`src/rtl/ctrl_prog_seq_if.sv`:
```
// Fetch-sequencer bus: EX-stage redirect/call/return controls in, fetch PC and RAS status out.
interface ctrl_prog_seq_if #(
  parameter int unsigned PROG_CTR_WID = 10,
  parameter int unsigned RAS_DEPTH    = 4
);
  localparam int unsigned CNT_W = $clog2(RAS_DEPTH + 1);

  logic                    stall_IF;
  logic                    branch_taken_EX;
  logic                    call_EX;
  logic                    ret_EX;
  logic [PROG_CTR_WID-1:0] nxt_prog_ctr_EX;
  logic [PROG_CTR_WID-1:0] link_addr_EX;
  logic [PROG_CTR_WID-1:0] prog_ctr;
  logic [CNT_W-1:0]        ras_cnt;
  logic                    ras_empty;
  logic                    ras_full;
  logic                    ras_ovf;
  logic                    ras_unf;

  modport master (
    output stall_IF, branch_taken_EX, call_EX, ret_EX, nxt_prog_ctr_EX, link_addr_EX,
    input  prog_ctr, ras_cnt, ras_empty, ras_full, ras_ovf, ras_unf
  );

  modport slave (
    input  stall_IF, branch_taken_EX, call_EX, ret_EX, nxt_prog_ctr_EX, link_addr_EX,
    output prog_ctr, ras_cnt, ras_empty, ras_full, ras_ovf, ras_unf
  );
endinterface

```
`src/rtl/ctrl_prog_seq.sv`:
```
// Program sequencer: registered fetch PC with stall, EX redirect and a circular return-address stack.
module ctrl_prog_seq #(
  parameter int unsigned PROG_CTR_WID = 10,
  parameter int unsigned RAS_DEPTH    = 4,
  parameter int unsigned RESET_VEC    = 0
) (
  input logic            clk,
  input logic            reset,
  ctrl_prog_seq_if.slave bus
);

  localparam int unsigned PTR_W = $clog2(RAS_DEPTH);
  localparam int unsigned CNT_W = $clog2(RAS_DEPTH + 1);
  localparam logic [PROG_CTR_WID-1:0] RST_PC  = PROG_CTR_WID'(RESET_VEC);
  localparam logic [CNT_W-1:0]        CNT_MAX = CNT_W'(RAS_DEPTH);

  typedef enum logic [2:0] {
    OP_INC,
    OP_STALL,
    OP_BRANCH,
    OP_CALL,
    OP_RET
  } op_e;

  op_e                     op;
  logic [PTR_W-1:0]        top;
  logic [PTR_W-1:0]        top_nxt;
  logic [PROG_CTR_WID-1:0] stack [RAS_DEPTH];

  // EX redirects outrank the fetch stall so a flush is never lost.
  always_comb begin
    op = OP_INC;
    if (bus.ret_EX)               op = OP_RET;
    else if (bus.call_EX)         op = OP_CALL;
    else if (bus.branch_taken_EX) op = OP_BRANCH;
    else if (bus.stall_IF)        op = OP_STALL;
  end

  assign top_nxt = top + PTR_W'(1);

  always_ff @(posedge clk) begin
    if (!reset) begin
      bus.prog_ctr <= RST_PC;
      bus.ras_cnt  <= '0;
      bus.ras_ovf  <= 1'b0;
      bus.ras_unf  <= 1'b0;
      top          <= '0;
    end else begin
      unique case (op)
        OP_RET: begin
          if (bus.ras_cnt != '0) begin
            bus.prog_ctr <= stack[top];
            top          <= top - PTR_W'(1);
            bus.ras_cnt  <= bus.ras_cnt - CNT_W'(1);
          end else begin
            bus.prog_ctr <= RST_PC;
            bus.ras_unf  <= 1'b1;
          end
        end
        OP_CALL: begin
          bus.prog_ctr <= bus.nxt_prog_ctr_EX;
          top          <= top_nxt;
          // When full, the pointer wrap overwrites the oldest entry.
          if (bus.ras_cnt == CNT_MAX) bus.ras_ovf <= 1'b1;
          else                        bus.ras_cnt <= bus.ras_cnt + CNT_W'(1);
        end
        OP_BRANCH: bus.prog_ctr <= bus.nxt_prog_ctr_EX;
        OP_STALL:  bus.prog_ctr <= bus.prog_ctr;
        default:   bus.prog_ctr <= bus.prog_ctr + PROG_CTR_WID'(1);
      endcase
    end
  end

  always_ff @(posedge clk) begin
    if (reset && op == OP_CALL) stack[top_nxt] <= bus.link_addr_EX;
  end

  assign bus.ras_empty = (bus.ras_cnt == '0);
  assign bus.ras_full  = (bus.ras_cnt == CNT_MAX);

endmodule
```
`src/flat_wrapper.sv`:
```
// flat-port wrapper written by rule: the top's interface ports become plain ports
module ctrl_prog_seq_flat 
#(
  parameter int unsigned PROG_CTR_WID = 10,
  parameter int unsigned RAS_DEPTH    = 4,
  parameter int unsigned RESET_VEC    = 0
)
  (clk, reset, bus_stall_IF, bus_branch_taken_EX, bus_call_EX, bus_ret_EX, bus_nxt_prog_ctr_EX, bus_link_addr_EX, bus_prog_ctr, bus_ras_cnt, bus_ras_empty, bus_ras_full, bus_ras_ovf, bus_ras_unf);
  ctrl_prog_seq_if #(.PROG_CTR_WID(PROG_CTR_WID), .RAS_DEPTH(RAS_DEPTH)) bus_i ();
  input logic clk;
  input logic reset;
  input wire logic [$bits(bus_i.stall_IF)-1:0] bus_stall_IF;
  input wire logic [$bits(bus_i.branch_taken_EX)-1:0] bus_branch_taken_EX;
  input wire logic [$bits(bus_i.call_EX)-1:0] bus_call_EX;
  input wire logic [$bits(bus_i.ret_EX)-1:0] bus_ret_EX;
  input wire logic [$bits(bus_i.nxt_prog_ctr_EX)-1:0] bus_nxt_prog_ctr_EX;
  input wire logic [$bits(bus_i.link_addr_EX)-1:0] bus_link_addr_EX;
  output wire logic [$bits(bus_i.prog_ctr)-1:0] bus_prog_ctr;
  output wire logic [$bits(bus_i.ras_cnt)-1:0] bus_ras_cnt;
  output wire logic [$bits(bus_i.ras_empty)-1:0] bus_ras_empty;
  output wire logic [$bits(bus_i.ras_full)-1:0] bus_ras_full;
  output wire logic [$bits(bus_i.ras_ovf)-1:0] bus_ras_ovf;
  output wire logic [$bits(bus_i.ras_unf)-1:0] bus_ras_unf;
  assign bus_i.stall_IF = bus_stall_IF;
  assign bus_i.branch_taken_EX = bus_branch_taken_EX;
  assign bus_i.call_EX = bus_call_EX;
  assign bus_i.ret_EX = bus_ret_EX;
  assign bus_i.nxt_prog_ctr_EX = bus_nxt_prog_ctr_EX;
  assign bus_i.link_addr_EX = bus_link_addr_EX;
  assign bus_prog_ctr = bus_i.prog_ctr;
  assign bus_ras_cnt = bus_i.ras_cnt;
  assign bus_ras_empty = bus_i.ras_empty;
  assign bus_ras_full = bus_i.ras_full;
  assign bus_ras_ovf = bus_i.ras_ovf;
  assign bus_ras_unf = bus_i.ras_unf;
  ctrl_prog_seq #(.PROG_CTR_WID(PROG_CTR_WID), .RAS_DEPTH(RAS_DEPTH), .RESET_VEC(RESET_VEC)) u_core (.clk(clk), .reset(reset), .bus(bus_i));
endmodule
```
`config.mk`:
```
export PLATFORM = asap7
export DESIGN_NAME = ctrl_prog_seq_flat
export DESIGN_NICKNAME = d
export VERILOG_FILES = /design/src/rtl/ctrl_prog_seq_if.sv /design/src/rtl/ctrl_prog_seq.sv /design/src/flat_wrapper.sv
export SDC_FILE = /design/constraint.sdc
export NUM_CORES = 1
export LEC_CHECK = 0
export BUFFER_PORTS_ARGS = -buffer_cell BUFx4_ASAP7_75t_R
export CAP_MARGIN = 20
export CORE_MARGIN = 1.5
export CORE_UTILIZATION = 45
export CORNER = BC
export CTS_CLUSTER_DIAMETER = 40
export DETAILED_ROUTE_END_ITERATION = 10
export PLACE_DENSITY = 0.72
export SLEW_MARGIN = 25
export SYNTH_ARGS = -nofsm -noshare
export SYNTH_HDL_FRONTEND = slang
export SYNTH_SLANG_ARGS = --single-unit
export TNS_END_PERCENT = 30
```
`constraint.sdc`:
```
# times in ps, capacitances in fF
create_clock -name clk -period 490 [get_ports clk]
set_input_delay 98 -clock clk [delete_from_list [all_inputs] [get_ports clk]]
set_output_delay 98 -clock clk [all_outputs]
set_load 1 [all_outputs]
```
==> results of run 1 <==
through the flow:
step / cell area, µm² / worst slack, ps / util
global route: 49.8 / 202 / 0.549
global placement: 47.0 / 180 / 0.518
CTS: 49.8 / 209 / 0.549
detailed placement: 47.0 / 176 / 0.518
floorplan: 42.1 / 243 / -
finish: 49.8 / 211 / 0.549
metal layers:
| metal | global-route usage | vias up | wire length, µm | share of wire |
|---|---|---|---|---|
| M1 | - | 1181 | - | - |
| M2 | 0.150 | 1531 | 361 | 0.47 |
| M3 | 0.102 | 128 | 329 | 0.42 |
| M4 | 0.0183 | 22 | 65 | 0.084 |
| M5 | 0.0196 | 0 | 18 | 0.023 |
| M6 | 0 | 0 | 0 | 0 |
| M7 | 0 | - | 0 | 0 |
placed cells by master (no fill, tap or decap), drive strengths merged, types with 2 or more instances in the layout:
cell	count
OA22	2
AND4	3
OR4	5
INV	35
OAI21	11
AOI21	2
NOR2	13
OA211	19
AOI211	2
AO21	26
NAND2	44
DFFHQN	59
AND3	7
OR3	9
OA21	37
AO221	5
AND2	11
BUF	57
OR2	10
XNOR2	7
critical path: cells and delay by family, from the launching register on:
family                 cells  cell delay, ps
flip-flops                 1              59
buffers and inverters      2              47
AND/OR/NAND/NOR            1              28
report_power, final:
group	leakage (µW)	total (µW)	switching (µW)	internal, µW
registers	0.00871	309	44.1	265
clock network	0.00258	227	74.8	152
logic	0.0206	178	64.4	114
total	0.0319	715	183	531
worst max-delay path by stage:
stage                          startpoint                  to  slack (ps)  cells past startpoint
global route        u_core.bus.ras_cnt[1]       bus_ras_empty         202                      3
detailed placement             bus_ret_EX  u_core.stack[3][9]         176                      6
CTS                 u_core.bus.ras_cnt[1]       bus_ras_empty         209                      3
global placement               bus_ret_EX  u_core.stack[3][6]         180                      6
floorplan                      bus_ret_EX  u_core.stack[0][3]         243                      7
finish              u_core.bus.ras_cnt[1]       bus_ras_empty         211                      3
state kept, by name, indices dropped and copies added (netlist names), named ones only:
name / flops
u_core.stack: 40
u_core.bus.prog_ctr: 10
u_core.bus.ras_cnt: 3
u_core.top: 2
u_core.bus.ras_ovf: 1
u_core.bus.ras_unf: 1
kinds of logic (layout without fill, tap and decap cells):
logic type | after synthesis | count (layout) | share of synthesized area
XOR/XNOR | 8 | 8 | 0.0308
AO/OA/AOI/OAI | 105 | 105 | 0.269
buffers and inverters | 53 | 92 | 0.0689
flip-flops | 59 | 59 | 0.409
AND/OR/NAND/NOR | 104 | 104 | 0.223
cell type report:
class,instances,area (µm²),share of cell area
multi-input cells,217,22.0,0.441
flip-flops and latches,59,17.2,0.345
repair buffers,42,4.29,0.0860
clock buffers,15,2.76,0.0553
well taps,70,2.04,0.0409
inverters,34,1.49,0.0298
clock inverters,1,0.0729,0.00146
==> results_dict.tcl, run 1 <==
set metrics [dict create \
    ios 43 \
    root_buffer "BUFx2" \
    status "finished, final reports clean" \
    n_fill_cell 487 \
    hpwl_um 553 \
    worstSetupPathType "flip-flop to output port" \
    relSlewSlack 0.472 \
    grt_pass1_vias 2572 \
    fin_setup_tns_ps 0 \
    start_util 0.464 \
    ir_drop_v 0.00402 \
    yosysTopAreaCellShare 0.409 \
    worst_pin_slew_ps 169 \
    routed_wl_um 775 \
    fin_crit_sh 0.570 \
    grt_pass1_wl_mm 1.26 \
    hold_depth 2 \
    rows 35 \
    clk_pin_slew_ps 25 \
    drv_slew 0 \
    synth.avg_cell_area_um2 0.128 \
    detail-route-antenna-nets 0 \
    p_per_area_nw_per_um2 14300 \
    clk_latency_ps 45 \
    async_flop_share 0 \
    power_uw 715 \
    max_cap_viol_count 0 \
    fin_cells 438 \
    syn_nets 355 \
    seq_area_frac_synth 0.409 \
    crit_slowest_cell "DFFHQNx1" \
    fp.dieW_um 12.7 \
    fin_crit_ps 279 \
    htreeDepth 3 \
    cts_buffers 9 \
    ys_top_cells_by_count "DFFHQNx1 (59), NAND2x1 (44), OA21x2 (37), INVx1 (34), AO21x1 (26)" \
    tritoncts "done" \
    synthTopCellsByArea "DFFHQNx1 (41%), NAND2x1 (9.1%), OA21x2 (9.0%)" \
    first_iter_violations 83 \
    r2r_end "u_core.bus.prog_ctr[9]" \
    slowest_delay_ps 59 \
    crit_path_end_kind "output port" \
    cp-start-kind "flip-flop" \
    via_count 2862 \
    rr_worst_depth 5 \
    grt_overflow 0 \
    worstPathArrival_ps 181 \
    power_leakage_uw 0.0319 \
    max_clock_freq_mhz 3580 \
    hold_viol 0 \
    yosysWarnings 1 \
    grt_start_max_net_pins 30 \
    n_antenna_cell 0 \
    dp.cells 422 \
    worstHoldStart "u_core.stack[2][4]" \
    ctsResizeCount 0 \
    rsz0062_at_grt "false" \
    cp_max_fo 8 \
    setup_viol_count_final 0 \
    path_cells "NAND3x1 -> INVx1 -> BUFx4" \
    dieArea_um2 161 \
    cts.sinks 59 \
    ff2ff_setup_slack_ps 228 \
    grt_usage 0.0590 \
    syn_inst 329 \
    core_um2 90.8 \
    cts_hold_buffers 0 \
    cts_buffer_depth 2 \
    worstPathRequired_ps 392 \
    nets 389 \
    min_to "u_core.stack[2][4]" \
    finClkSkew_ps 3.24 \
    postCtsSetupRepairBufs 0 \
    drt-wirelength-per-cell_um 1.77 \
    yosysMostFrequentCell "DFFHQNx1" \
    numPortBuffers 42 \
    ys_seq_elements 59 \
    place_congestion 0.512 \
    avgViaCountPerCell 6.53 \
    drc_errors 0 \
    synth_ff_type "DFFHQNx1" \
    syn_to_final_growth_pct 18.4 \
    netlist_area_um2 42.1 \
    hold_slack_ps 45.1 \
    hold_class "flip-flop to flip-flop" \
    die_h_um 12.7 \
    yosys.area.top_type "DFFHQNx1" \
    dr.pass1.iters 4 \
    drive_above_1_share 0.399 \
    ys_types 28 \
]
Note: power is estimated with default switching activity, not from simulation.
==> run 2: changes to the inputs <==
Settings changed: PLACE_DENSITY 0.72 to 0.75.
Clock period 490 ps to 240 ps, I/O delays scaled along.
==> results_dict.tcl, run 2 (synthesis gave the netlist of run 1 again) <==
set metrics [dict create \
    status "finished, final reports clean" \
    dr.pass1.iters 4 \
    fin_crit_ps 231 \
    reg_top3 "u_core.stack: 40 flops, u_core.bus.prog_ctr: 10 flops, u_core.bus.ras_cnt: 3 flops" \
    first_iter_violations 64 \
    tritoncts "done" \
    n_antenna_cell 0 \
    max_cap_viol_count 0 \
    cts_buffers 9 \
    grt_pass1_vias 2701 \
    drv_slew 0 \
    m3_usage 0.112 \
    ir_drop_v 0.00643 \
    p_per_area_nw_per_um2 26500 \
    largest-register "u_core.stack" \
    grt_pass1_wl_mm 1.29 \
    worst_pin_slew_ps 69.9 \
    hold_class "input port to flip-flop" \
    core_um2 90.8 \
    via_count 2886 \
    rows 35 \
    relSlewSlack 0.782 \
    grtUsagem2 0.151 \
    fin_ws_ps 8.73 \
    grt_start_max_net_pins 30 \
    avgViaCountPerCell 6.47 \
    finClkSkew_ps 3.40 \
    power_uw 1320 \
    worstHoldStart "bus_link_addr_EX[8]" \
    ios 43 \
    grt_usage 0.0610 \
    drive_above_1_share 0.412 \
    routed_wl_um 784 \
    cp-start-kind "flip-flop" \
    cts_buffer_depth 2 \
    die_h_um 12.7 \
    worstPathArrival_ps 183 \
    largest_reg_flops 40 \
    hold_viol 0 \
    cts.sinks 59 \
    drc_errors 0 \
    max_clock_freq_mhz 4320 \
    detail-route-antenna-nets 0 \
    dieArea_um2 161 \
    ctsResizeCount 0 \
    drt-wirelength-per-cell_um 1.76 \
    worstSetupPathType "flip-flop to output port" \
    syn_to_final_growth_pct 17.9 \
    postCtsSetupRepairBufs 0 \
    place_ws_ps 30.8 \
    grt_overflow 0 \
    start_util 0.464 \
    place_congestion 0.504 \
    n_fill_cell 485 \
    power_leakage_uw 0.0319 \
    startpoint "u_core.bus.ras_cnt[1]" \
    rsz0062_at_grt "false" \
    clk_pin_slew_ps 26 \
    nets 397 \
    clk_latency_ps 45 \
    root_buffer "BUFx2" \
    fin_crit_sh 0.964 \
    grt-busiest-layer "M2" \
    numPortBuffers 42 \
    hpwl_um 568 \
    worstPathRequired_ps 192 \
    cp_max_fo 8 \
    crit_path_end_kind "output port" \
    grt.m4_usage 0.0169 \
    htreeDepth 3 \
    layout_commonest_cell "DFFHQNx1" \
    most-common-layout-cells "DFFHQNx1 (59), NAND2x1 (44), BUFx4 (42)" \
    fp.dieW_um 12.7 \
    setup_viol_count_final 0 \
    cts_hold_buffers 0 \
    r2r_start "u_core.bus.prog_ctr[0]" \
    fin_setup_tns_ps 0 \
]
-- run 2: layout make-up --
| class | instances | area, µm² | share of cell area |
|---|---|---|---|
| multi-input cells | 217 | 22.0 | 0.443 |
| flip-flops and latches | 59 | 17.2 | 0.347 |
| repair buffers | 50 | 5.04 | 0.102 |
| well taps | 70 | 2.04 | 0.0411 |
| clock buffers | 14 | 1.71 | 0.0344 |
| inverters | 34 | 1.49 | 0.0300 |
| clock inverters | 2 | 0.146 | 0.00294 |
-- run 2: report_power, final --
group	switching [µW]	leakage (µW)	internal [µW]
registers	79.0	0.00871	542
clock network	141	0.00149	175
logic	144	0.0217	235
total	364	0.0319	952
-- run 2: final timing paths --
kind                            endpoint  cells after the start  slack (ps)
setup reg to reg  u_core.bus.prog_ctr[8]                      5          45
setup / recovery           bus_ras_empty                      3           9
hold / removal        u_core.stack[1][8]                      2          21
hold reg to reg       u_core.stack[0][6]                      2          45
-- run 2: through the flow --
step | hold WS [ps] | instance area (µm²) | instances | utilization
2_1_floorplan | 43.3 | 42.1 | 329 | -
3_3_place_gp | 44.4 | 47.8 | 430 | 0.526
3_5_place_dp | 44.3 | 47.8 | 430 | 0.526
4_1_cts | 20.4 | 49.6 | 446 | 0.546
5_1_grt | 18.5 | 49.6 | 446 | 0.546
6_report | 20.8 | 49.6 | 446 | 0.546
-- run 2: worst max-delay path: stages, from the launching register on --
cell and delay [ps]:
DFFHQNx1 59, NAND3x1 29, INVx1 22, BUFx4 26
-- run 2: layer usage --
layer / share of wire / routed length, µm
M6: 0 / 0
M2: 0.45 / 349
M3: 0.44 / 345
M5: 0.026 / 20
M7: 0 / 0
M4: 0.088 / 69
==> run 3: changes to the inputs <==
Settings changed: CAP_MARGIN 20 to 15, CORE_UTILIZATION 45 to 40, PLACE_DENSITY 0.75 to 0.69.
==> results_dict.tcl, run 3 (synthesis gave the netlist of run 1 again) <==
set metrics [dict create \
    cp-start-kind "flip-flop" \
    multi_input_area_um2 22.0 \
    fin_crit_ps 225 \
    crit_slowest_cell "DFFHQNx2" \
    root_buffer "BUFx2" \
    drive_above_1_share 0.415 \
    largest_reg_flops 40 \
    cts_hold_buffers 0 \
    cts.sinks 59 \
    fin_cells 450 \
    critPathTopFamily "flip-flops" \
    drt-wirelength-per-cell_um 1.73 \
    seq_area_um2 17.2 \
    fin_crit_sh 0.936 \
    hold_viol 0 \
    dieArea_um2 176 \
    dp.cells 434 \
    power_uw 1330 \
    layout_commonest_cell "DFFHQNx1" \
    via_count 2926 \
    worst_pin_slew_ps 66.5 \
    grt_pass1_vias 2685 \
    detail-route-antenna-nets 0 \
    htreeDepth 3 \
    fp.dieW_um 13.3 \
    dr.pass1.iters 2 \
    routed_wl_um 778 \
    power_leakage_uw 0.0321 \
    rsz0062_at_grt "false" \
    crit_path_end_kind "output port" \
    avgViaCountPerCell 6.50 \
    largest-register "u_core.stack" \
    cts_buffers 9 \
    cts_buffer_depth 2 \
    post-route-util 0.489 \
    n_fill_cell 513 \
    worstPathRequired_ps 192 \
    first_iter_violations 64 \
    hold_class "input port to flip-flop" \
    most-common-layout-cells "DFFHQNx1 (58), NAND2x1 (44), BUFx4 (42)" \
    finClkSkew_ps 4.10 \
    path_cells "NAND3x1 -> INVx1 -> BUFx4" \
    status "finished, final reports clean" \
    grt_pass1_wl_mm 1.26 \
    ios 43 \
    clk_pin_slew_ps 24 \
    numPortBuffers 42 \
    nets 397 \
    grt_start_max_net_pins 30 \
    worstSetupPathType "flip-flop to output port" \
    worstPathArrival_ps 177 \
    max_clock_freq_mhz 4450 \
    p_per_area_nw_per_um2 26700 \
    place_congestion 0.506 \
    ir_drop_v 0.00709 \
    tritoncts "done" \
    drv_slew 0 \
    die_h_um 13.3 \
    start_util 0.413 \
    ff2ff_setup_slack_ps 47 \
    clk_latency_ps 46 \
    core_um2 102 \
    relSlewSlack 0.792 \
    syn_to_final_growth_pct 18.5 \
    n_antenna_cell 0 \
    cp_max_fo 8 \
    setup_viol_count_final 0 \
    reg_top3 "u_core.stack: 40 flops, u_core.bus.prog_ctr: 10 flops, u_core.bus.ras_cnt: 3 flops" \
    grt_usage 0.0548 \
    drc_errors 0 \
    fin_setup_tns_ps 0 \
    hpwl_um 562 \
    max_cap_viol_count 0 \
    slowest_delay_ps 58 \
    crit_buf_inv 2 \
    grt_overflow 0 \
    rows 37 \
]
run 3: worst reg2reg max path, stage delays in order (launching register included):
cell and delay, ps:
DFFHQNx1 48, OR5x1 42, OR4x2 39, OA21x2 20, AO221x1 19, OA211x2 25
run 3: metal layers:
metal | vias up | GRT usage | wire, µm
M5 | 0 | 0.0190 | 23
M6 | 0 | 0 | 0
M3 | 115 | 0.0953 | 334
M2 | 1591 | 0.136 | 364
M1 | 1196 | - | -
M7 | - | 0 | 0
M4 | 24 | 0.0194 | 56
run 3: layout make-up:
cell class	count	share of cell area
Timing Repair Buffer	50	0.101
Clock inverter	1	0.00146
Tap cell	74	0.0432
Sequential cell	59	0.345
Inverter	34	0.0298
Multi-Input combinational cell	217	0.441
Clock buffer	15	0.0383
run 3: path summary, 6_finish.rpt:
path / from / end / cells after the start
min reg2reg: u_core.stack[2][9] / u_core.stack[2][9] / 2
min: bus_link_addr_EX[1] / u_core.stack[1][1] / 2
max reg2reg: u_core.bus.prog_ctr[2] / u_core.bus.prog_ctr[8] / 5
max: u_core.bus.ras_cnt[1] / bus_ras_empty / 3
run 3: repair_timing:
item,4_1_cts,5_1_grt
endpoints found under the hold margin,0,0
setup buffers,0,0
resized for setup,0,1
endpoints found under the setup margin,0,1
run 3: report_power, final:
group          internal, µW  switching [µW]  total (µW)  leakage, µW
Sequential              542            78.4         620      0.00875
Clock                   192             143         335      0.00161
Combinational           234             143         377       0.0217
run 3: stage by stage:
stage	hold WS (ps)	setup WS (ps)	cell area [µm²]
2_1_floorplan	43.3	43.3	42.1
3_3_place_gp	44.2	34.4	47.9
3_5_place_dp	44.3	32.4	47.9
4_1_cts	20.1	8.90	49.9
5_1_grt	17.4	6.99	49.9
6_report	20.8	15.5	49.9
